Note: the PDK is modified. The flow below ran on IHP SG13G2 with a modified .lib file, in which the cells' delays, pin capacitances and power were randomly rescaled. The results are therefore not those of the original IHP SG13G2. The other PDK files (.lef, .gds, wire RC) are unchanged.

`config.mk`:
```
export PLATFORM = ihp-sg13g2
export DESIGN_NAME = lcd_ber_display
export DESIGN_NICKNAME = d
export VERILOG_FILES = /design/src/rtl/lcd_ber_pkg.sv /design/src/rtl/lcd_ber_display_bin2bcd.sv /design/src/rtl/lcd_ber_display.sv
export SDC_FILE = /design/constraint.sdc
export NUM_CORES = 1
export LEC_CHECK = 0
export CAP_MARGIN = 20
export CORE_UTILIZATION = 45
export DETAILED_ROUTE_END_ITERATION = 12
export DONT_BUFFER_PORTS = 1
export GPL_TIMING_DRIVEN = 0
export LIB_FILES = /design/modified/sg13g2_stdcell_typ_1p20V_25C.lib
export SETUP_SLACK_MARGIN = 0.5
export SYNTH_ARGS = -nofsm -noshare
export SYNTH_HDL_FRONTEND = slang
export SYNTH_HIERARCHICAL = 1
export SYNTH_SLANG_ARGS = --single-unit
```
`constraint.sdc`:
```
create_clock -name CLK -period 3.05 [get_ports CLK]
set_input_delay 0.305 -clock CLK [delete_from_list [all_inputs] [get_ports CLK]]
set_output_delay 0.305 -clock CLK [all_outputs]
set_load 0.03 [all_outputs]
```
`src/rtl/lcd_ber_pkg.sv`:
```
// lcd_ber_pkg: FSM states, ASCII codes and width helpers shared by the BER display
package lcd_ber_pkg;
   typedef enum logic [2:0] {IDLE, CONV, WAITB, WRITE, GAP, DONE} state_t;
   localparam logic [7:0] ASCII_0 = 8'h30;
   localparam logic [7:0] ASCII_SP = 8'h20;
   function automatic int err_width(input int win_bits, input int data_w);
      return $clog2(win_bits + data_w + 1);
   endfunction
   function automatic logic [63:0] pow10(input int n);
      logic [63:0] p;
      p = 64'd1;
      for (int k = 0; k < n; k++) p = p * 64'd10;
      return p;
   endfunction
endpackage

```
`src/rtl/lcd_ber_display_bin2bcd.sv`:
```
// bin2bcd_seq: sequential double-dabble, one bit per cycle, saturating to all nines
module bin2bcd_seq
   import lcd_ber_pkg::*;
#(
   parameter int BIN_W = 20,
   parameter int NDIGITS = 7
) (
   input  logic                   clk,
   input  logic                   rst,
   input  logic                   load,
   input  logic [BIN_W-1:0]       bin_i,
   output logic                   done,
   output logic [4*NDIGITS-1:0]   bcd_o
);
   localparam logic [63:0] MAXV = pow10(NDIGITS) - 64'd1;
   localparam int CNW = $clog2(BIN_W + 1);
   logic [BIN_W-1:0] bin;
   logic [4*NDIGITS-1:0] bcd, adj;
   logic [CNW-1:0] cnt;
   logic busy, sat;
   always_comb begin
      adj = bcd;
      for (int k = 0; k < NDIGITS; k++)
         adj[4*k +: 4] = (bcd[4*k +: 4] >= 4'd5) ? bcd[4*k +: 4] + 4'd3 : bcd[4*k +: 4];
   end
   always_ff @(posedge clk) begin
      if (rst) begin
         bin <= '0;
         bcd <= '0;
         bcd_o <= '0;
         cnt <= '0;
         busy <= 1'b0;
         sat <= 1'b0;
         done <= 1'b0;
      end else begin
         done <= 1'b0;
         if (load) begin
            bin <= bin_i;
            bcd <= '0;
            cnt <= CNW'(BIN_W);
            busy <= 1'b1;
            sat <= 64'(bin_i) > MAXV;
         end else if (busy && cnt != '0) begin
            bcd <= {adj[4*NDIGITS-2:0], bin[BIN_W-1]};
            bin <= bin << 1;
            cnt <= cnt - CNW'(1);
         end else if (busy) begin
            busy <= 1'b0;
            done <= 1'b1;
            bcd_o <= sat ? {NDIGITS{4'd9}} : bcd;
         end
      end
   end
endmodule

```
`src/rtl/lcd_ber_display.sv`:
```
// lcd_ber_display: windowed bit-error counter that writes the count to a character LCD
module lcd_ber_display
   import lcd_ber_pkg::*;
#(
   parameter int DATA_W = 8,
   parameter int WIN_BITS = 1000000,
   parameter int NDIGITS = 7,
   parameter logic LCD_ROW = 1'b1,
   parameter logic [3:0] LCD_COL0 = 4'd0,
   localparam int CW = $clog2(DATA_W + 1),
   localparam int ERR_W = err_width(WIN_BITS, DATA_W)
) (
   input  logic              CLK,
   input  logic              RST,
   input  logic              valid_i,
   input  logic [DATA_W-1:0] sent_data,
   input  logic [DATA_W-1:0] recv_data,
   input  logic [CW-1:0]     number_of_bits,
   input  logic              start,
   input  logic              lcd_busy,
   output logic              lcd_row,
   output logic [3:0]        lcd_col,
   output logic [7:0]        lcd_char,
   output logic              lcd_we,
   output logic              update,
   output logic [ERR_W-1:0]  err_latched
);
   localparam int IW = $clog2(NDIGITS + 1);
   localparam logic [ERR_W-1:0] WIN = ERR_W'(WIN_BITS);
   logic [CW-1:0] nbc, pop;
   logic [DATA_W-1:0] diff;
   logic [ERR_W-1:0] err_acc, bit_acc, err_sum, bit_sum;
   logic close, snap, pend, go, conv_done, blank, last, lead;
   logic [4*NDIGITS-1:0] bcd, digs;
   logic [IW-1:0] idx;
   logic [3:0] msd;
   state_t state, state_n;
   assign lcd_row = LCD_ROW;
   always_comb begin
      nbc = (number_of_bits > CW'(DATA_W)) ? CW'(DATA_W) : number_of_bits;
      diff = (sent_data ^ recv_data) & ~({DATA_W{1'b1}} << nbc);
      pop = '0;
      for (int k = 0; k < DATA_W; k++) pop = pop + CW'(diff[k]);
      err_sum = err_acc + (valid_i ? ERR_W'(pop) : '0);
      bit_sum = bit_acc + (valid_i ? ERR_W'(nbc) : '0);
      close = start | (bit_sum >= WIN);
   end
   // The closing beat is folded into the latched total; the next window starts empty.
   always_ff @(posedge CLK) begin
      if (RST) begin
         err_acc <= '0;
         bit_acc <= '0;
         err_latched <= '0;
         snap <= 1'b0;
         pend <= 1'b0;
      end else begin
         snap <= close;
         pend <= (state == IDLE) ? 1'b0 : pend | snap;
         err_acc <= close ? '0 : err_sum;
         bit_acc <= close ? '0 : bit_sum;
         if (close) err_latched <= err_sum;
      end
   end
   assign go = (state == IDLE) && (snap || pend);
   bin2bcd_seq #(.BIN_W(ERR_W), .NDIGITS(NDIGITS)) conv (
      .clk(CLK), .rst(RST), .load(go), .bin_i(err_latched), .done(conv_done), .bcd_o(bcd)
   );
   assign msd = digs[4*NDIGITS-1 -: 4];
   assign last = idx == IW'(NDIGITS - 1);
   assign blank = lead && msd == 4'd0 && !last;
   always_ff @(posedge CLK) begin
      if (RST) state <= IDLE;
      else state <= state_n;
   end
   always_comb begin
      state_n = state;
      lcd_we = 1'b0;
      update = 1'b0;
      case (state)
         IDLE:  state_n = go ? CONV : IDLE;
         CONV:  state_n = conv_done ? WAITB : CONV;
         WAITB: state_n = lcd_busy ? WAITB : WRITE;
         WRITE: begin
            lcd_we = 1'b1;
            state_n = GAP;
         end
         GAP:   state_n = last ? DONE : WAITB;
         DONE:  begin
            update = 1'b1;
            state_n = IDLE;
         end
         default: state_n = IDLE;
      endcase
   end
   // Column/char are loaded on leaving WAITB so they are valid during WRITE and held afterwards.
   always_ff @(posedge CLK) begin
      if (RST) begin
         idx <= '0;
         digs <= '0;
         lead <= 1'b0;
         lcd_col <= '0;
         lcd_char <= '0;
      end else begin
         if (go) begin
            idx <= '0;
            lead <= 1'b1;
         end
         if (state == CONV && conv_done) digs <= bcd;
         if (state == WAITB && !lcd_busy) begin
            lcd_col <= LCD_COL0 + 4'(idx);
            lcd_char <= blank ? ASCII_SP : ASCII_0 + {4'd0, msd};
            lead <= blank;
         end
         if (state == WRITE) digs <= digs << 4;
         if (state == GAP && !last) idx <= idx + IW'(1);
      end
   end
endmodule

```
`ihp-sg13g2_excerpts/config.mk`:
```
# From ihp-sg13g2/config.mk (excerpt)
# The design's config.mk overrides what is set with ?=.
export DONT_USE_CELLS += \
sg13g2_lgcp_1 \
sg13g2_sighold \
sg13g2_slgcp_1 \
sg13g2_dfrbp_2
export CORE_MARGIN ?= 17.5
export PLACE_DENSITY ?= 0.65
export MIN_ROUTING_LAYER    ?= Metal2
export MAX_ROUTING_LAYER    ?= Metal5
```
`ihp-sg13g2_excerpts/tech.lef`:
```
# From ihp-sg13g2/lef/sg13g2_tech.lef (excerpt)
LAYER Metal2
  TYPE ROUTING ;
  DIRECTION VERTICAL ;
  PITCH 0.48 ;
  WIDTH 0.20 ;
END Metal2
LAYER Metal3
  TYPE ROUTING ;
  DIRECTION HORIZONTAL ;
  PITCH 0.42 ;
  WIDTH 0.20 ;
END Metal3
LAYER Metal4
  TYPE ROUTING ;
  DIRECTION VERTICAL ;
  PITCH 0.48 ;
  WIDTH 0.20 ;
END Metal4
LAYER Metal5
  TYPE ROUTING ;
  DIRECTION HORIZONTAL ;
  PITCH 0.42 ;
  WIDTH 0.20 ;
END Metal5
# From ihp-sg13g2/lef/sg13g2_stdcell.lef (excerpt)
SITE CoreSite
  CLASS CORE ;
  SIZE 0.48 BY 3.78 ;
END CoreSite
```
`ihp-sg13g2_excerpts/setRC.tcl`:
```
# From ihp-sg13g2/setRC.tcl (excerpt)
# kohm/um and pF/um, for estimates until the routed wires are extracted.
set_layer_rc -layer Metal2 -resistance 2.53519E-03 -capacitance 1.69121E-04
set_layer_rc -layer Metal3 -resistance 1.54329E-03 -capacitance 1.82832E-04
set_layer_rc -layer Metal4 -resistance 6.31424E-04 -capacitance 1.66454E-04
set_layer_rc -layer Metal5 -resistance 6.84051E-04 -capacitance 8.57431E-05
set_wire_rc -signal -resistance 2.07259E-03 -capacitance 1.73072E-04
set_wire_rc -clock -resistance 2.48603E-03 -capacitance 1.44812E-04
```
`ihp-sg13g2_excerpts/modified/cells.lib`:
```
/* modified .lib (not the original values) */
/* Excerpt of the modified library that the flow read. Cells: for some kinds of gate, the type with
   the most total area after synthesis (run 1). Some cells of the worst setup path after layout (run
   1) are included. Some of that path's arcs have their delay table, with only the index points near
   the path's slews and loads. The other tables are samples, cut to their first index points.
   Everything else is left out. */
/* /design/modified/sg13g2_stdcell_typ_1p20V_25C.lib (modified) */
library (sg13g2_stdcell_typ_1p20V_25C) {
  delay_model : table_lookup;
  capacitive_load_unit (1,pf);
  leakage_power_unit : "1pW";
  time_unit : "1ns";
  voltage_unit : "1V";
  input_threshold_pct_fall : 50;
  input_threshold_pct_rise : 50;
  nom_voltage : 1.2;
  output_threshold_pct_fall : 50;
  output_threshold_pct_rise : 50;
  slew_lower_threshold_pct_fall : 20;
  slew_lower_threshold_pct_rise : 20;
  slew_upper_threshold_pct_fall : 80;
  slew_upper_threshold_pct_rise : 80;
  power_lut_template (POWER_7x7ds1) {
    variable_1 : input_transition_time;
    variable_2 : total_output_net_capacitance;
  }
  lu_table_template (TIMING_DELAY_7x7ds1) {
    variable_1 : input_net_transition;
    variable_2 : total_output_net_capacitance;
  }
  power_lut_template (passive_POWER_7x1ds1) {
    variable_1 : input_transition_time;
  }
  cell (sg13g2_a21oi_1) {
    area : 9.072;
    cell_leakage_power : 175.15;
    pin (Y) {
      direction : "output";
      function : "!((A1*A2)+B1)";
      internal_power () {
        related_pin : "B1";
        rise_power (POWER_7x7ds1) {
          index_1 ("0.0186, 0.0966");
          index_2 ("0.001, 0.0234, 0.039");
          values ( \
            "0.00185202, 0.00222153, 0.00218744", \
            "0.00180293, 0.00201601, 0.00205567" \
          );
        }
      }
    }
    pin (A1) {
      direction : "input";
      capacitance : 0.00232072;
    }
    pin (A2) {
      direction : "input";
      capacitance : 0.00234811;
    }
    pin (B1) {
      direction : "input";
      capacitance : 0.00221628;
    }
  }
  cell (sg13g2_a21oi_2) {
    area : 14.5152;
    pin (Y) {
      direction : "output";
      function : "!((A1*A2)+B1)";
      timing () {
        related_pin : "A1";
        timing_sense : negative_unate;
        timing_type : combinational;
        cell_rise (TIMING_DELAY_7x7ds1) {
          index_1 ("0.0186, 0.0966");
          index_2 ("0.001, 0.0468");
          values ( \
            "0.0465312, 0.194587", \
            "0.0733547, 0.229873" \
          );
        }
      }
    }
    pin (A1) {
      direction : "input";
      capacitance : 0.00447604;
    }
    pin (A2) {
      direction : "input";
      capacitance : 0.00468182;
    }
    pin (B1) {
      direction : "input";
      capacitance : 0.00434288;
    }
  }
  cell (sg13g2_and2_1) {
    area : 9.072;
    cell_leakage_power : 172.013;
    pin (X) {
      direction : "output";
      function : "(A*B)";
      timing () {
        related_pin : "B";
        timing_sense : positive_unate;
        timing_type : combinational;
        cell_rise (TIMING_DELAY_7x7ds1) {
          index_1 ("0.0966, 0.174");
          index_2 ("0.001, 0.0234, 0.039");
          values ( \
            "0.116031, 0.195412, 0.245168", \
            "0.14006, 0.220807, 0.270628" \
          );
        }
      }
    }
    pin (A) {
      direction : "input";
      capacitance : 0.00246628;
    }
    pin (B) {
      direction : "input";
      capacitance : 0.00246004;
    }
  }
  cell (sg13g2_buf_1) {
    area : 7.2576;
    cell_leakage_power : 148.928;
    pin (X) {
      direction : "output";
      function : "A";
    }
    pin (A) {
      direction : "input";
      capacitance : 0.002535;
    }
  }
  cell (sg13g2_buf_2) {
    area : 9.072;
    pin (X) {
      direction : "output";
      function : "A";
      timing () {
        related_pin : "A";
        timing_sense : positive_unate;
        timing_type : combinational;
        cell_rise (TIMING_DELAY_7x7ds1) {
          index_1 ("0.0186, 0.0966");
          index_2 ("0.001, 0.0468");
          values ( \
            "0.0964375, 0.217067", \
            "0.160834, 0.283324" \
          );
        }
      }
    }
    pin (A) {
      direction : "input";
      capacitance : 0.00293357;
    }
  }
  cell (sg13g2_dfrbpq_1) {
    area : 48.9888;
    cell_leakage_power : 709.617;
    pin (Q) {
      direction : "output";
      function : "IQ";
    }
    pin (CLK) {
      direction : "input";
      capacitance : 0.00288047;
      internal_power () {
        rise_power (passive_POWER_7x1ds1) {
          index_1 ("0.0186, 0.0966, 0.174");
          values ( \
            "0.00839557, 0.00810198, 0.00812204" \
          );
        }
      }
    }
    pin (D) {
      direction : "input";
      capacitance : 0.0014764;
    }
    pin (RESET_B) {
      direction : "input";
      capacitance : 0.00529013;
    }
    ff (IQ,IQN) {
      clear : "RESET_B'";
      clocked_on : "CLK";
      next_state : "D";
    }
  }
  cell (sg13g2_dfrbpq_2) {
    area : 50.8032;
    pin (Q) {
      direction : "output";
      function : "IQ";
      timing () {
        related_pin : "CLK";
        timing_sense : non_unate;
        timing_type : rising_edge;
        cell_fall (TIMING_DELAY_7x7ds1) {
          index_1 ("0.0186, 0.0966");
          index_2 ("0.001, 0.0468, 0.078");
          values ( \
            "0.230178, 0.316253, 0.364635", \
            "0.282035, 0.36801, 0.416444" \
          );
        }
      }
    }
    pin (CLK) {
      direction : "input";
      capacitance : 0.00289022;
    }
    pin (D) {
      direction : "input";
      capacitance : 0.00148021;
    }
    pin (RESET_B) {
      direction : "input";
      capacitance : 0.00533595;
    }
    ff (IQ,IQN) {
      clear : "RESET_B'";
      clocked_on : "CLK";
      next_state : "D";
    }
  }
  cell (sg13g2_inv_1) {
    area : 5.4432;
    cell_leakage_power : 68.0435;
    pin (Y) {
      direction : "output";
      function : "!(A)";
      timing () {
        related_pin : "A";
        timing_sense : negative_unate;
        timing_type : combinational;
        cell_rise (TIMING_DELAY_7x7ds1) {
          index_1 ("0.0186, 0.0966");
          index_2 ("0.001, 0.0234, 0.039");
          values ( \
            "0.0240607, 0.0993294, 0.14992", \
            "0.0466051, 0.149033, 0.20164" \
          );
        }
      }
    }
    pin (A) {
      direction : "input";
      capacitance : 0.00220794;
    }
  }
  cell (sg13g2_mux2_1) {
    area : 18.144;
    cell_leakage_power : 337.484;
    pin (X) {
      direction : "output";
      function : "(!S*A0)+(S*A1)";
      timing () {
        related_pin : "A0";
        timing_sense : positive_unate;
        timing_type : combinational;
        cell_rise (TIMING_DELAY_7x7ds1) {
          index_1 ("0.0186, 0.0966, 0.174");
          index_2 ("0.001, 0.0234, 0.039");
          values ( \
            "0.101091, 0.191455, 0.248255", \
            "0.146533, 0.237323, 0.294246", \
            "0.177456, 0.269389, 0.326495" \
          );
        }
      }
    }
    pin (A0) {
      direction : "input";
      capacitance : 0.00211322;
    }
    pin (A1) {
      direction : "input";
      capacitance : 0.0021923;
    }
    pin (S) {
      direction : "input";
      capacitance : 0.00383824;
    }
  }
  cell (sg13g2_nand2_1) {
    area : 7.2576;
    cell_leakage_power : 121.056;
    pin (Y) {
      direction : "output";
      function : "!(A*B)";
      timing () {
        related_pin : "A";
        timing_sense : negative_unate;
        timing_type : combinational;
        cell_rise (TIMING_DELAY_7x7ds1) {
          index_1 ("0.0186, 0.0966");
          index_2 ("0.001, 0.0234");
          values ( \
            "0.0224908, 0.0859917", \
            "0.0432685, 0.128218" \
          );
        }
      }
      internal_power () {
        related_pin : "B";
        rise_power (POWER_7x7ds1) {
          index_1 ("0.0186, 0.0966");
          index_2 ("0.001, 0.0234, 0.039");
          values ( \
            "0.00159206, 0.00171248, 0.00169234", \
            "0.00146756, 0.00160138, 0.00160562" \
          );
        }
      }
    }
    pin (A) {
      direction : "input";
      capacitance : 0.00236646;
    }
    pin (B) {
      direction : "input";
      capacitance : 0.00244206;
    }
  }
  cell (sg13g2_nor2_1) {
    area : 7.2576;
    cell_leakage_power : 84.582;
    pin (Y) {
      direction : "output";
      function : "!(A+B)";
    }
    pin (A) {
      direction : "input";
      capacitance : 0.00334475;
    }
    pin (B) {
      direction : "input";
      capacitance : 0.00321097;
    }
  }
  cell (sg13g2_nor2_2) {
    area : 10.8864;
    pin (Y) {
      direction : "output";
      function : "!(A+B)";
      timing () {
        related_pin : "B";
        timing_sense : negative_unate;
        timing_type : combinational;
        cell_fall (TIMING_DELAY_7x7ds1) {
          index_1 ("0.0186, 0.0966, 0.174");
          index_2 ("0.001, 0.0234");
          values ( \
            "0.0246964, 0.059513", \
            "0.0482916, 0.108812", \
            "0.0607273, 0.14108" \
          );
        }
      }
    }
    pin (A) {
      direction : "input";
      capacitance : 0.00638365;
    }
    pin (B) {
      direction : "input";
      capacitance : 0.00616475;
    }
  }
  cell (sg13g2_o21ai_1) {
    area : 9.072;
    cell_leakage_power : 191.226;
    pin (Y) {
      direction : "output";
      function : "!((A1+A2)*B1)";
      timing () {
        related_pin : "A1";
        timing_sense : negative_unate;
        timing_type : combinational;
        cell_rise (TIMING_DELAY_7x7ds1) {
          index_1 ("0.0186, 0.0966");
          index_2 ("0.001, 0.0234");
          values ( \
            "0.0962518, 0.322023", \
            "0.137302, 0.368686" \
          );
        }
      }
    }
    pin (A1) {
      direction : "input";
      capacitance : 0.00313554;
    }
    pin (A2) {
      direction : "input";
      capacitance : 0.00310676;
    }
    pin (B1) {
      direction : "input";
      capacitance : 0.00298496;
    }
  }
  cell (sg13g2_or3_1) {
    area : 12.7008;
    cell_leakage_power : 96.3192;
    pin (X) {
      direction : "output";
      function : "(A+B+C)";
      timing () {
        related_pin : "A";
        timing_sense : positive_unate;
        timing_type : combinational;
        cell_rise (TIMING_DELAY_7x7ds1) {
          index_1 ("0.0186, 0.0966, 0.174");
          index_2 ("0.001, 0.0234");
          values ( \
            "0.0897334, 0.183754", \
            "0.146564, 0.241133", \
            "0.185202, 0.281289" \
          );
        }
      }
    }
    pin (A) {
      direction : "input";
      capacitance : 0.00298336;
    }
    pin (B) {
      direction : "input";
      capacitance : 0.00290677;
    }
    pin (C) {
      direction : "input";
      capacitance : 0.00276354;
    }
  }
  cell (sg13g2_tiehi) {
    area : 7.2576;
    cell_leakage_power : 88.2605;
    pin (L_HI) {
      direction : "output";
      function : "1";
    }
  }
  cell (sg13g2_xnor2_1) {
    area : 14.5152;
    cell_leakage_power : 165.552;
    pin (Y) {
      direction : "output";
      function : "!(A^B)";
      timing () {
        related_pin : "A";
        timing_sense : non_unate;
        timing_type : combinational;
        cell_rise (TIMING_DELAY_7x7ds1) {
          index_1 ("0.0186, 0.0966, 0.174");
          index_2 ("0.001, 0.0234");
          values ( \
            "0.0881217, 0.301992", \
            "0.132739, 0.354104", \
            "0.160456, 0.399115" \
          );
        }
      }
    }
    pin (A) {
      direction : "input";
      capacitance : 0.00500339;
    }
    pin (B) {
      direction : "input";
      capacitance : 0.0045286;
    }
  }
}
```
(results with the modified .lib)
# Word-level counts from Yosys, hierarchy flattened
# Cells that the tools add are included.
[totals] reg_bits=191 word_cells=116 input_bits=25 out_inout_bits=35
[op_classes] addsub=19 mux=31 eq_ne=7 bitwise_logic=7 n_shift=1 reduce_logical=23 magnitude_cmp=9
[op_table] op="$mux 28" n=2
[op_table] op="$add 20x4->20" n=2
[op_table] op="$mux 20" n=2
[op_table] op="$mux 4" n=9
[op_table] op="$ge 4x3->1 const B" n=7
[op_table] op="$add 4x2->4 const B" n=6
[op_table] op="$ge 20x20->1 const B" n=1
[op_table] op="$add 4x1->4" n=4
[op_table] op="$pmux 3 s5" n=1
[op_table] op="$mux 3" n=4
[op_table] op="$mux 5" n=2
[op_table] op="$eq 3x3->1 const B" n=3
[op_table] op="$mux 1" n=9
[op_table] op="$and 8x8->8" n=1
[op_table] op="$not 8->8" n=1
[op_table] op="$reduce_bool 2->1" n=4
[op_table] op="$reduce_or 2->1" n=4
[op_table] op="$shl 8x4->8 const A" n=1
[op_table] op="$xor 8x8->8" n=1
[op_table] op="$add 6x4->7 const A" n=1
[op_table] op="$logic_and 1x1->1" n=7
[op_table] op="$mux 7" n=1
[op_table] op="$eq 3x2->1 const B" n=2
[op_table] op="$reduce_bool 5->1" n=1
[op_table] op="other kinds (18)" n=21

# Depth between registers and ports, before layout
# Gate-level depths: netlist (run 1).
[depth] word_depth=14 depth_mapped=17 ltp_nobuf=10

# Modules after synthesis
# The synthesis (run 1) kept the hierarchy.
[by_module_without_submodules] module="lcd_ber_display" area_per_inst_um2=12166.1 cells_each=814 instances=1 seq_area_each_um2=5192.8
[by_module_without_submodules] module="bin2bcd_seq" area_per_inst_um2=7308.4 cells_each=453 instances=1 seq_area_each_um2=4066.1

# Least setup slack after synthesis (run 1)
# OpenSTA, ideal clock, no wires.
[synth_path] path_type="input -> register" startpoint="in number_of_bits[3]" endpoint="reg err_acc[11]" setup_ns=0.173 setup_slack_ns=-0.021 arrival_time_ns=2.899 path_stages=17 n_path_buf=7 cell_sequence="buf_8 a21o_1 buf_4 a221oi_1 or3_1 buf_4 and3_2 buf_8 o21ai_1 a21o_1 buf_4 and3_1 a221oi_1 buf_8 buf_16 nand3b_1 mux2_1"
[synth_between] elab_chain_cells=14 elab_cells_between_ends=19
[synth_lines] item="start: declaration" line_no="lcd_ber_display.sv:18" text="input logic [CW-1:0] number_of_bits,"
[synth_lines] item="$gt 4x4->1" line_no="lcd_ber_display.sv:40" text="nbc = (number_of_bits > CW'(DATA_W)) ? CW'(DATA_W) : number_of_bits;"
[synth_lines] item="$mux 4 *" line_no="lcd_ber_display.sv:40"
[synth_lines] item="$shl 8x4->8" line_no="lcd_ber_display.sv:41" text="diff = (sent_data ^ recv_data) & ~({DATA_W{1'b1}} << nbc);"
[synth_lines] item="$not 8->8" line_no="lcd_ber_display.sv:41"
[synth_lines] item="$and 8x8->8" line_no="lcd_ber_display.sv:41"
[synth_lines] item="$add 1x1->2" line_no="lcd_ber_display.sv:43" text="for (int k = 0; k < DATA_W; k++) pop = pop + CW'(diff[k]);"
[synth_lines] item="$add 2x1->3" line_no="lcd_ber_display.sv:43"
[synth_lines] item="$add 3x1->4" line_no="lcd_ber_display.sv:43"
[synth_lines] item="$add 4x1->4 (4 in a row)" line_no="lcd_ber_display.sv:43"
[synth_lines] item="$mux 4" line_no="lcd_ber_display.sv:44" text="err_sum = err_acc + (valid_i ? ERR_W'(pop) : '0);"
[synth_lines] item="$add 20x4->20" line_no="lcd_ber_display.sv:44"
[synth_lines] item="end signal: assignment" line_no="lcd_ber_display.sv:59" text="err_acc <= close ? '0 : err_sum;"
[synth_lines] item="end: declaration" line_no="lcd_ber_display.sv:32" text="logic [ERR_W-1:0] err_acc, bit_acc, err_sum, bit_sum;"
# Every way passes the cells marked *; elsewhere a longest branch is shown, timed or not.
# A chain may end at the register's enable or synchronous reset.

# Worst setup path after layout (run 1)
[layout_path] startpoint="reg bit_acc[0]" endpoint="reg bit_acc[2]"
[layout_between] elab_chain_cells=4
[layout_lines] item="start: declaration" line_no="lcd_ber_display.sv:32"
[layout_lines] item="start signal: assignment" line_no="lcd_ber_display.sv:60" text="bit_acc <= close ? '0 : bit_sum;"
[layout_lines] item="$add 20x4->20 *" line_no="lcd_ber_display.sv:45" text="bit_sum = bit_acc + (valid_i ? ERR_W'(nbc) : '0);"
[layout_lines] item="$ge 20x20->1" line_no="lcd_ber_display.sv:46" text="close = start | (bit_sum >= WIN);"
[layout_lines] item="$or 1x1->1" line_no="lcd_ber_display.sv:46"
[layout_lines] item="$reduce_or 2->1 (no source line)"
# Marks and branches as above.

# Use of the excerpt's cells after synthesis (run 1)
[synth_cells_by_type] cell_type="dfrbpq_1" n=189 area_um2=9258.9
[synth_cells_by_type] cell_type="a21oi_1" n=144 area_um2=1306.4
[synth_cells_by_type] cell_type="nand2_1" n=169 area_um2=1226.5
[synth_cells_by_type] cell_type="nor2_1" n=108 area_um2=783.8
[synth_cells_by_type] cell_type="o21ai_1" n=79 area_um2=716.7
[synth_cells_by_type] cell_type="xnor2_1" n=31 area_um2=450.0
[synth_cells_by_type] cell_type="buf_1" n=56 area_um2=406.4
[synth_cells_by_type] cell_type="inv_1" n=58 area_um2=315.7
[synth_cells_by_type] cell_type="mux2_1" n=14 area_um2=254.0
[synth_cells_by_type] cell_type="and2_1" n=26 area_um2=235.9
[synth_cells_by_type] cell_type="buf_2" n=24 area_um2=217.7
[synth_cells_by_type] cell_type="or3_1" n=14 area_um2=177.8
[synth_cells_by_type] cell_type="a21oi_2" n=2 area_um2=29.0
[synth_cells_by_type] cell_type="tiehi" n=2 area_um2=14.5
[synth_cells_by_type] cell_type="nor2_2" n=1 area_um2=10.9
[synth_cells_by_type] cell_type="types not in the excerpt (23)" n=350 area_um2=4070.3
[synth_cells_by_type] cell_type="total" n=1267 area_um2=19474.5

# Cell delays on the worst setup path of the routed design (run 1)
# Extracted parasitics: loads include the wires, and delays are computed at the effective capacitance, not at the whole load.
[layout_launch] path_type="register -> register" launch_clock_arrival_ns=0.7538
[layout_path_arcs] cell_type="dfrbpq_2" arc="CLK->Q" edges="rise->fall" wire_delay_in_ns=0.0000 in_slew_ns=0.0512 load_pF=0.0170 arc_delay_ns=0.2817 t_out_ns=1.0356
[layout_path_arcs] cell_type="a21o_1" arc="A1->X" edges="fall->fall" wire_delay_in_ns=0.0002 in_slew_ns=0.0535 load_pF=0.0055 arc_delay_ns=0.1290 t_out_ns=1.1647
[layout_path_arcs] cell_type="a21oi_2" arc="A1->Y" edges="fall->rise" wire_delay_in_ns=0.0000 in_slew_ns=0.0370 load_pF=0.0075 arc_delay_ns=0.0742 t_out_ns=1.2390
[layout_path_arcs] cell_type="buf_1" arc="A->X" edges="rise->rise" wire_delay_in_ns=0.0000 in_slew_ns=0.0640 load_pF=0.0047 arc_delay_ns=0.1375 t_out_ns=1.3765
[layout_path_arcs] cell_type="buf_1" arc="A->X" edges="rise->rise" wire_delay_in_ns=0.0000 in_slew_ns=0.0518 load_pF=0.0048 arc_delay_ns=0.1292 t_out_ns=1.5057
[layout_path_arcs] cell_type="buf_1" arc="A->X" edges="rise->rise" wire_delay_in_ns=0.0001 in_slew_ns=0.0520 load_pF=0.0031 arc_delay_ns=0.1204 t_out_ns=1.6262
[layout_path_arcs] cell_type="buf_1" arc="A->X" edges="rise->rise" wire_delay_in_ns=0.0000 in_slew_ns=0.0409 load_pF=0.0047 arc_delay_ns=0.1205 t_out_ns=1.7468
[layout_path_arcs] cell_type="buf_1" arc="A->X" edges="rise->rise" wire_delay_in_ns=0.0000 in_slew_ns=0.0504 load_pF=0.0112 arc_delay_ns=0.1603 t_out_ns=1.9071
[layout_path_arcs] cell_type="buf_1" arc="A->X" edges="rise->rise" wire_delay_in_ns=0.0002 in_slew_ns=0.0937 load_pF=0.0068 arc_delay_ns=0.1703 t_out_ns=2.0777
[layout_path_arcs] cell_type="buf_1" arc="A->X" edges="rise->rise" wire_delay_in_ns=0.0001 in_slew_ns=0.0672 load_pF=0.0065 arc_delay_ns=0.1491 t_out_ns=2.2268
[layout_path_arcs] cell_type="buf_1" arc="A->X" edges="rise->rise" wire_delay_in_ns=0.0001 in_slew_ns=0.0636 load_pF=0.0042 arc_delay_ns=0.1347 t_out_ns=2.3616
[layout_path_arcs] cell_type="buf_1" arc="A->X" edges="rise->rise" wire_delay_in_ns=0.0000 in_slew_ns=0.0487 load_pF=0.0078 arc_delay_ns=0.1422 t_out_ns=2.5038
[layout_path_arcs] cell_type="buf_1" arc="A->X" edges="rise->rise" wire_delay_in_ns=0.0001 in_slew_ns=0.0713 load_pF=0.0045 arc_delay_ns=0.1419 t_out_ns=2.6458
[layout_path_arcs] cell_type="buf_1" arc="A->X" edges="rise->rise" wire_delay_in_ns=0.0001 in_slew_ns=0.0511 load_pF=0.0049 arc_delay_ns=0.1289 t_out_ns=2.7748
[layout_path_arcs] cell_type="buf_1" arc="A->X" edges="rise->rise" wire_delay_in_ns=0.0001 in_slew_ns=0.0522 load_pF=0.0072 arc_delay_ns=0.1415 t_out_ns=2.9163
[layout_path_arcs] cell_type="buf_1" arc="A->X" edges="rise->rise" wire_delay_in_ns=0.0001 in_slew_ns=0.0674 load_pF=0.0075 arc_delay_ns=0.1540 t_out_ns=3.0704
[layout_path_arcs] cell_type="buf_1" arc="A->X" edges="rise->rise" wire_delay_in_ns=0.0001 in_slew_ns=0.0697 load_pF=0.0069 arc_delay_ns=0.1530 t_out_ns=3.2235
[layout_path_arcs] cell_type="buf_1" arc="A->X" edges="rise->rise" wire_delay_in_ns=0.0001 in_slew_ns=0.0663 load_pF=0.0044 arc_delay_ns=0.1376 t_out_ns=3.3613
[layout_path_arcs] cell_type="buf_2" arc="A->X" edges="rise->rise" wire_delay_in_ns=0.0000 in_slew_ns=0.0501 load_pF=0.0138 arc_delay_ns=0.1562 t_out_ns=3.5175
[layout_path_arcs] cell_type="nor2_2" arc="B->Y" edges="rise->fall" wire_delay_in_ns=0.0003 in_slew_ns=0.0679 load_pF=0.0098 arc_delay_ns=0.0597 t_out_ns=3.5774
[layout_path_arcs] cell_type="xnor2_1" arc="A->Y" edges="fall->rise" wire_delay_in_ns=0.0002 in_slew_ns=0.0507 load_pF=0.0033 arc_delay_ns=0.1289 t_out_ns=3.7065
[layout_path_arcs] cell_type="and2_1" arc="B->X" edges="rise->rise" wire_delay_in_ns=0.0000 in_slew_ns=0.1231 load_pF=0.0022 arc_delay_ns=0.1287 t_out_ns=3.8352
[layout_capture] arrival_time_ns=3.8352 required_ns=3.6504 setup_slack_ns=-0.1849

(results with the modified .lib)
==> metrics, run 1 <==
sequential share of the synthesized area=a little under half; CTS Buf Count=49; ANT cells=0; synth unique cells=38; R2R cell count=21; FF-to-FF Start=bit_acc[0]$_SDFF_PP0_; Total GRT Usage=9.05%; hold crit path type=in -> reg; Synth area leaders=dfrbpq_1 (48%), a21oi_1 (6.7%), nand2_1 (6.3%), nor2_1 (4.0%), o21ai_1 (3.7%); area leader, netlist=dfrbpq_1; CTS tree=built; initial antenna violation count=0; nets=1675; Post-DP HPWL=30100 um; hold depth=5; full die area=59100 um^2; Die Wd=243 um; Overflow after GRT=0; H-tree depth=5; floorplan core area=42300 um^2; maximum clock frequency=around 300 MHz; pwr dens=211 nW/um^2; Synth Instances=1267; Slew Limit Headroom=79.8%; Synth Flop Type=dfrbpq_1; vias in the first global route=roughly 10000; Worst R2R End=bit_acc[2]$_SDFF_PP0_; final hold vios=0; maximum number of pins on one net before global-route repair=17; DP Worst Slack=-1.71 ns; minimum clock period=3.23 ns; Total Wirelength=42100 um; drt wl/cell=25.5 um; result of the run=complete, but fails checks; Worst-Margin Slew=0.506 ns; Pre-antenna DRT Iters=5; Leakage=1.81 uW; share of cells above drive strength 1=15.3%; maxcap violations=0; CP arrival=3.84 ns; DR vias/cell=6.14; global-route wire length before repair=62900 um; Yosys Warn Count=4; Slew Viols, Final=0; clk sink count=between 150 and 200; drt initial violations=612; GPL Wtd Cong=around 0.51; Die Height=approximately 240 um; Worst Slack Setup Final=-0.185 ns; RSZ-0062 raised after global routing=true; fin crit share=106%; number of tapcells=0; Hold WS=~0.11 ns; area grow syn2layout=31.9%; ANT nets after route=0; Worst-path clk slew=0.05 ns; Crit Path Max Fanout=4; Worst Skew=0.0182 ns; Worst-Skew Late Latency=0.76 ns; max-fanout violation count=1; crit start category=flip-flop; vias=between 10000 and 15000; flop2flop setup slack=-0.18 ns; # setup viols final=1; number of synthesized register bits=189; WHS Endpoint=bit_acc[2]$_SDFF_PP0_; CP Data Required Time=3.65 ns; Total Power=5410 uW; Hold Crit Start=valid_i; Mapped Area=19500 um^2; CTS Buffer Depth=3; CTS root buffer=buf_8; starting density of the core=between 40% and 50%; DR DRC count=0; Max VDD drop=4.77 mV; IO Pins=60; CP Class=reg -> reg; failing checks=max-fanout violations, negative setup slack; post-synth top area share=between 40% and 50%; critical path endpoint category=flip-flop; Row Count=54; Avg Inst Size Synth=15.4 um^2; Port Buf Inserts=0
==> per-layer routing <==
metal	part of all wire, %	GRT usage, %	up-vias	wire length (um)
Metal4	5.4	0.266	7	2280
Metal2	53	23.0	4628	22500
Metal5	0.066	0	-	28
Metal3	41	13.9	365	17300
Metal1	-	-	5138	-
==> per-stage QoR <==
step | std cells | instance area (um^2) | utilization (%) | TNS (ns)
detailed placement | 1528 | 21400 | 50.6 | -83.88
floorplan | 1457 | 20900 | - | 0
global placement | 1457 | 20900 | 49.4 | -11.72
finish | 1651 | 25700 | 60.7 | -0.185
CTS | 1623 | 24200 | 57.3 | 0
global route | 1651 | 25700 | 60.7 | -3.02
==> worst max path at each step <==
stage	to	cells after the start	startpoint	slack, ns
3_5_place_dp	err_acc[15]$_SDFF_PP0_	20	number_of_bits[3]	-1.71
2_1_floorplan	err_acc[11]$_SDFF_PP0_	17	number_of_bits[3]	0.006
6_report	bit_acc[2]$_SDFF_PP0_	21	bit_acc[0]$_SDFF_PP0_	-0.18
4_1_cts	err_acc[19]$_SDFF_PP0_	17	bit_acc[0]$_SDFF_PP0_	0.16
3_3_place_gp	err_acc[15]$_SDFF_PP0_	17	number_of_bits[3]	-0.30
5_1_grt	bit_acc[2]$_SDFF_PP0_	21	bit_acc[0]$_SDFF_PP0_	-0.32
==> flip-flops by register name, indices dropped and copies added, names as in the netlist, 5 cells and up <==
signal and count:
bit_acc 20, lcd_char 6, err_acc 20, conv/bcd_o 28, digs 28, conv/bin 20, conv/bcd 28, err_latched 20
conv/cnt 5
==> what timing repair did <==
item                                    in CTS  in global routing
hold buffers                                 3                  1
endpoints found under the setup margin     139                121
endpoints found under the hold margin       19                  1
pin swaps                                   28                 51
setup buffers                               40                 27
gates resized for setup                    122                130
==> cell usage after synthesis, types with 14 or more instances <==
cell type and n:
a21o_1 18, a21oi_1 144, a221oi_1 37, a22oi_1 33, and2_1 26, buf_1 56
buf_2 24, buf_4 15, dfrbpq_1 189, inv_1 58, mux2_1 14, nand2_1 169
nand3_1 41, nor2_1 108, nor2b_1 25, nor3_1 67, nor4_1 21, o21ai_1 79
or3_1 14, xnor2_1 31, xor2_1 16
==> cells in the final DEF (no fill, tap or decap), drive strengths merged <==
cell type	instances
tiehi	190
nand4	5
a21oi	146
nand3	41
nor2b	25
nand2	169
o21ai	79
or3	14
nor3	72
dlygate4sd3	4
tielo	3
nand2b	5
and4	6
nor4	24
or2	13
dfrbpq	189
xnor2	31
a21o	18
inv	61
buf	293
nor2	109
nand3b	13
and2	26
a221oi	37
xor2	16
mux2	14
a22oi	33
or4	8
and3	7
==> cell families (layout without fill, tap and decap cells) <==
group / Yosys count / count (layout) / share of synthesized area (%)
AOI/OAI and AO/OA: 313 / 313 / 16.3
xor gates and xnor gates: 47 / 47 / 3.50
buffers and inverters: 164 / 358 / 7.14
DFF: 189 / 189 / 47.5
muxes: 14 / 14 / 1.30
other: 3 / 193 / 0.112
and+or+nand+nor: 537 / 537 / 24.1
==> worst max-delay path: stages (launching register included) <==
cell	delay (ns)
dfrbpq_2	0.28
a21o_1	0.13
a21oi_2	0.07
buf_1	0.14
buf_1	0.13
buf_1	0.12
buf_1	0.12
buf_1	0.16
buf_1	0.17
buf_1	0.15
buf_1	0.13
buf_1	0.14
buf_1	0.14
buf_1	0.13
buf_1	0.14
buf_1	0.15
buf_1	0.15
buf_1	0.14
buf_2	0.16
nor2_2	0.06
xnor2_1	0.13
and2_1	0.13
==> power by group <==
group          total, uW  internal, uW  switching, uW
Sequential          2770          2690           80.1
Combinational        875           330            545
Clock               1770           960            810
Total               5410          3980           1430
==> final cells by class <==
| type | count | area, um^2 |
|---|---|---|
| tie | 193 | 1400 |
| multi-input combinational | 911 | 9190 |
| timing repair buffer | 142 | 2280 |
| inverter | 61 | 350 |
| sequential | 189 | 9260 |
| clock buffer | 52 | 1530 |
| fill | 2107 | 16600 |
| buffer | 103 | 1680 |
(Power assumes the default switching activity.)
==> inputs of run 2 (changes only) <==
- ABC_AREA: unset -> 1
(results with the modified .lib)
==> metrics, run 2 <==
CP most frequent cell=buf_2; Worst Slack Setup Final=-0.969 ns; most frequent cells in the layout=nand2_1 (286), inv_1 (215), tiehi (190), dfrbpq_1 (188), buf_1 (157); Worst-Margin Slew=approximately 0.44 ns; CP endpoint=bit_acc[2]$_SDFF_PP0_; R2R cell count=27; result of the run=complete, but fails checks; Total GRT Usage=8.40%; number of synthesized register bits=189; IO Pins=60; area leader, netlist=dfrbpq_1; starting density of the core=45.6%; Worst-Skew Late Latency=0.76 ns; CTS root buffer=buf_8; Overflow after GRT=0; failing checks=max-fanout violations, negative setup slack; DR DRC count=0; vias=9354; FF-to-FF Start=bit_acc[1]$_SDFF_PP0_; share of cells above drive strength 1=14.9%; drt initial violations=544; Pre-antenna DRT Iters=5; Worst-path clk slew=0.05 ns; hold crit path type=in -> reg; Yosys Warn Count=4; Slew Viols, Final=0; top flop regs=conv/bcd x28, conv/bcd_o x28, digs x28; Cell Count, Final, Fillers Out=1762; H-tree depth=5; floorplan core area=42000 um^2; Critical Path Max Stage Delay=0.28 ns; area grow syn2layout=26.8%; maximum clock frequency=249 MHz; CTS Buf Count=49; CP max stage cell=dfrbpq_2; max-fanout violation count=1; Crit Path Max Fanout=2; Worst Skew=0.0182 ns; most common cell after layout, fill and taps aside=nand2_1; full die area=between 50000 and 60000 um^2; flop2flop setup slack=-0.97 ns; RSZ-0062 raised after global routing=true; Port Buf Inserts=0; Avg Inst Size Synth=14.2 um^2; Post-DP HPWL=~26000 um; drt wl/cell=20.7 um; fin crit share=132%; Max VDD drop=3.89 mV; Worst R2R End=bit_acc[2]$_SDFF_PP0_; clk sink count=between 150 and 200; Synth Instances=1346; ANT nets after route=0; maxcap violations=0; Slew Limit Headroom=82.4%; placed cell count=1591; GPL Wtd Cong=0.464; Row Count=54; post-synth top area share=approximately 48%; WP depth=27; Die Height=241 um; critical path endpoint category=flip-flop; final hold vios=0; WP buf/inv=23; Synth Flop Type=dfrbpq_1; CTS tree=built; CP Class=reg -> reg; global-route wire length before repair=a little under 60000 um; Mapped Area=19200 um^2; cell with the most instances after synthesis=nand2_1; setup TNS=-30.81 ns; CP arrival=4.62 ns; pwr dens=198 nW/um^2; sequential share of the synthesized area=about 48%; maximum number of pins on one net before global-route repair=17; nets=about 1800; largest delay contributor family on the critical path=buffers and inverters; initial antenna violation count=0; DR vias/cell=5.31; CP Launch Point=bit_acc[1]$_SDFF_PP0_; CP Data Required Time=3.65 ns; Total Power=~4800 uW; crit start category=flip-flop; Die Wd=241 um; most instantiated cells after synthesis=nand2_1 (330), inv_1 (238), dfrbpq_1 (189); synth unique cells=35; Total Wirelength=36500 um; number of tapcells=0; ANT cells=0; minimum clock period=~4.0 ns; # setup viols final=61; Synth area leaders=dfrbpq_1 (48%), nand2_1 (12%), inv_1 (6.8%), a21oi_1 (5.2%), nand3_1 (4.6%); Leakage=1.85 uW; CTS Buffer Depth=3; vias in the first global route=9190
run 2: changes by cell type in the layout (fill, tap and decap cells not counted), sizes merged, moves of 19 or more:
cell    change
nand3      +57
o21ai      -24
nand2     +190
nor3       -67
a221oi     -36
nand4      +35
nor2       -85
inv       +186
nor2b      +19
nor4       -23
a22oi      -33
nand2b     +29
a21oi      -34
run 2: tightest hold or removal path, cell delays in order:
cell,delay [ns]
nand3_1,0.05
nand2b_2,0.12
buf_1,0.13
nand3_1,0.09
nand3_1,0.04
inv_1,0.03
run 2: how the worst min path moves through the flow:
stage               cells after the start  slack, ns                      start                   endpoint
floorplan                               2       0.35  conv/bcd[25]$_SDFFE_PP0P_  conv/bcd[26]$_SDFFE_PP0P_
global placement                        2       0.36  conv/bcd[13]$_SDFFE_PP0P_  conv/bcd[14]$_SDFFE_PP0P_
detailed placement                      2       0.36  conv/bcd[13]$_SDFFE_PP0P_  conv/bcd[14]$_SDFFE_PP0P_
CTS                                     6     0.0008          number_of_bits[2]      bit_acc[2]$_SDFF_PP0_
global route                            6       0.05          number_of_bits[1]      bit_acc[2]$_SDFF_PP0_
finish                                  6       0.06          number_of_bits[1]      bit_acc[2]$_SDFF_PP0_
run 2: where the power goes:
group | total, uW | internal [uW] | switching (uW)
sequential | 2620 | 2590 | 26.5
combinational | 421 | 156 | 264
clock | 1780 | 961 | 815
run 2: timing repair:
action / CTS / global route
setup endpoints to repair: 78 / 82
hold buffers: 11 / 0
pin swaps: 16 / 14
setup buffers: 98 / 10
endpoints found under the hold margin: 26 / 0
cloned: 0 / 0
resized for setup: 75 / 50
run 2: logic make-up (layout without fill, tap and decap cells):
family | Yosys count | after routing | synth area share, %
buffers and inverters | 313 | 539 | 12.0
AND/OR/NAND/NOR | 621 | 621 | 27.2
multiplexers | 19 | 19 | 1.80
flip-flops | 189 | 189 | 48.3
other | 3 | 193 | 0.114
AO/OA/AOI/OAI | 171 | 171 | 8.27
XOR/XNOR | 30 | 30 | 2.27
run 2: final cells by class:
class,count,area (um^2)
plain buffers,66,973
inverters,247,1430
clock buffers,52,1530
tie cells,193,1400
flip-flops and latches,189,9260
fillers,2295,17700
repair buffers,174,1910
multi-input cells,841,7780
run 2: through the flow:
step / hold WS [ns] / cell area [um^2] / setup WS (ns) / utilization (%)
after global routing: 0.0486 / 24300 / -1.19 / 57.8
after detailed placement: 0.363 / 21000 / -1.61 / 50.0
after global placement: 0.363 / 20600 / -0.428 / 49.1
after floorplan: 0.351 / 20600 / 0.0329 / -
after CTS: 0.000784 / 24000 / -0.326 / 57.1
final: 0.0633 / 24300 / -0.969 / 57.8
run 2: metal layers:
metal   wire length (um)  GRT usage, %  vias to the layer above  part of all wire (%)
Metal5                 0             0                        -                     0
Metal4              1850         0.360                        0                   5.1
Metal3             14800          12.5                      286                    40
Metal2             19900          21.8                     4092                    55
Metal1                 -             -                     4976                     -
==> inputs of run 3 (changes only) <==
- BUFFER_PORTS_ARGS: unset -> -buffer_cell sg13g2_buf_2
- DONT_BUFFER_PORTS: 1 -> unset
- PLACE_DENSITY: unset -> 0.66
(results with the modified .lib)
==> metrics, run 3 (same netlist as run 2, synthesis figures left out) <==
area grow syn2layout=28.7%; Finished Cell Area=24700 um^2; Die Height=241 um; maximum clock frequency=258 MHz; CP max stage cell=dfrbpq_2; GPL Wtd Cong=0.464; flop2flop setup slack=-0.82 ns; Max VDD drop=11.3 mV; top flop regs=conv/bcd x28, conv/bcd_o x28, digs x28; Worst-path clk slew=~0.050 ns; Worst-Margin Slew=approximately 0.44 ns; Crit Path Max Fanout=2; Slew Limit Headroom=82.4%; Worst R2R End=bit_acc[17]$_SDFF_PP0_; hold crit path type=in -> reg; Overflow after GRT=0; global-route wire length before repair=58300 um; most common cell after layout, fill and taps aside=nand2_1; CP arrival=4.46 ns; vias=around 9400; vias in the first global route=about 9200; critical path endpoint category=flip-flop; CTS tree=built; Hold Crit Start=valid_i; initial antenna violation count=0; largest delay contributor family on the critical path=buffers and inverters; minimum clock period=3.87 ns; Total Power=about 4800 uW; Pre-antenna DRT Iters=4; result of the run=complete, but fails checks; drt initial violations=450; RSZ-0062 raised after global routing=true; DP Worst Slack=-1.79 ns; Leakage=approximately 1.8 uW; floorplan core area=approximately 42000 um^2; Worst Skew=0.00807 ns; Worst Slack Setup Final=-0.819 ns; WHS Endpoint=bit_acc[2]$_SDFF_PP0_; starting density of the core=45.6%; ANT nets after route=0; CP Class=reg -> reg; pwr dens=196 nW/um^2; fin crit share=127%; Total GRT Usage=8.42%; crit start category=flip-flop; WP buf/inv=15; Slew Viols, Final=0; CTS root buffer=buf_8; share of cells above drive strength 1=between 10% and 20%; maximum number of pins on one net before global-route repair=17; CP most frequent cell=buf_1; clk sink count=approximately 190; IO Pins=60; Post-DP HPWL=26600 um; Port Buf Inserts=54; Total Wirelength=36900 um; hold depth=8; R2R cell count=34; drt wl/cell=20.3 um; setup TNS=-39.73 ns; Placed Instance Area=21500 um^2; most frequent cells in the layout=nand2_1 (291), inv_1 (216), tiehi (190), dfrbpq_1 (188), buf_1 (172); nets=1840; CTS Buffer Depth=3; max-fanout violation count=1; # setup viols final=61; CP Data Required Time=about 3.6 ns; Critical Path Max Stage Delay=0.28 ns; DR DRC count=0; DR vias/cell=5.16; H-tree depth=5; CP Launch Point=bit_acc[1]$_SDFF_PP0_; failing checks=max-fanout violations, negative setup slack; Worst-Skew Late Latency=0.75 ns; number of tapcells=0; Die Wd=241 um; maxcap violations=0; FILL cells=around 2300; FF-to-FF Start=bit_acc[1]$_SDFF_PP0_; final hold vios=0; full die area=58300 um^2; CTS Buf Count=a little under 50; Hold WS=slightly below 0.07 ns; Row Count=54; ANT cells=0
## run 3: cell count changes in the layout (fill, tap and decap cells not counted), sizes merged
cell | before | now
dlygate4sd3 | 11 | 7
buf | 281 | 339
## run 3: layer usage
metal	wire length, um	up-vias	global-route usage (%)	part of all wire (%)
Metal5	0	-	0	0
Metal4	1150	0	0	3.1
Metal3	14600	195	12.4	39
Metal2	21200	4096	22.3	57
Metal1	-	5084	-	-
## run 3: per-stage QoR
step           util, %  instances
6_report          58.7       1816
5_1_grt           58.7       1816
4_1_cts           58.0       1795
3_5_place_dp      51.2       1645
3_3_place_gp      50.3       1590
2_1_floorplan        -       1536
## run 3: cell type report
type	count	area, um^2	share of cell area, %
sequential	189	9260	37.6
multi-input combinational	841	7770	31.5
timing repair buffer	228	2270	9.21
clock buffer	52	1530	6.21
inverter	247	1440	5.82
tie	193	1400	5.68
buffer	66	992	4.02
## run 3: what timing repair did
item	in CTS	in global routing
pin swaps	15	12
hold buffers	7	0
setup buffers	91	21
setup endpoints to repair	78	81
endpoints found under the hold margin	12	0
resized for setup	83	25
## run 3: worst max-delay path by stage
stage / end / depth (start not counted) / slack [ns]
detailed placement: err_acc[14]$_SDFF_PP0_ / 33 / -1.79
CTS: bit_acc[18]$_SDFF_PP0_ / 32 / -0.38
finish: bit_acc[17]$_SDFF_PP0_ / 34 / -0.82
floorplan: err_acc[14]$_SDFF_PP0_ / 30 / 0.03
global route: err_acc[14]$_SDFF_PP0_ / 30 / -1.14
global placement: err_latched[11]$_SDFFE_PP0P_ / 30 / -0.66
## run 3: worst min-delay path: stages
cell     delay [ns]
buf_16         0.10
inv_2          0.03
a21oi_2        0.04
a21o_1         0.12
nand2_2        0.04
nand3_1        0.06
nand3_1        0.05
inv_1          0.03
## run 3: report_power, final
part           total, uW  switching, uW  internal, uW
registers           2610           21.3          2590
logic                434            275           159
clock network       1780            820           959
total               4830           1120          3710
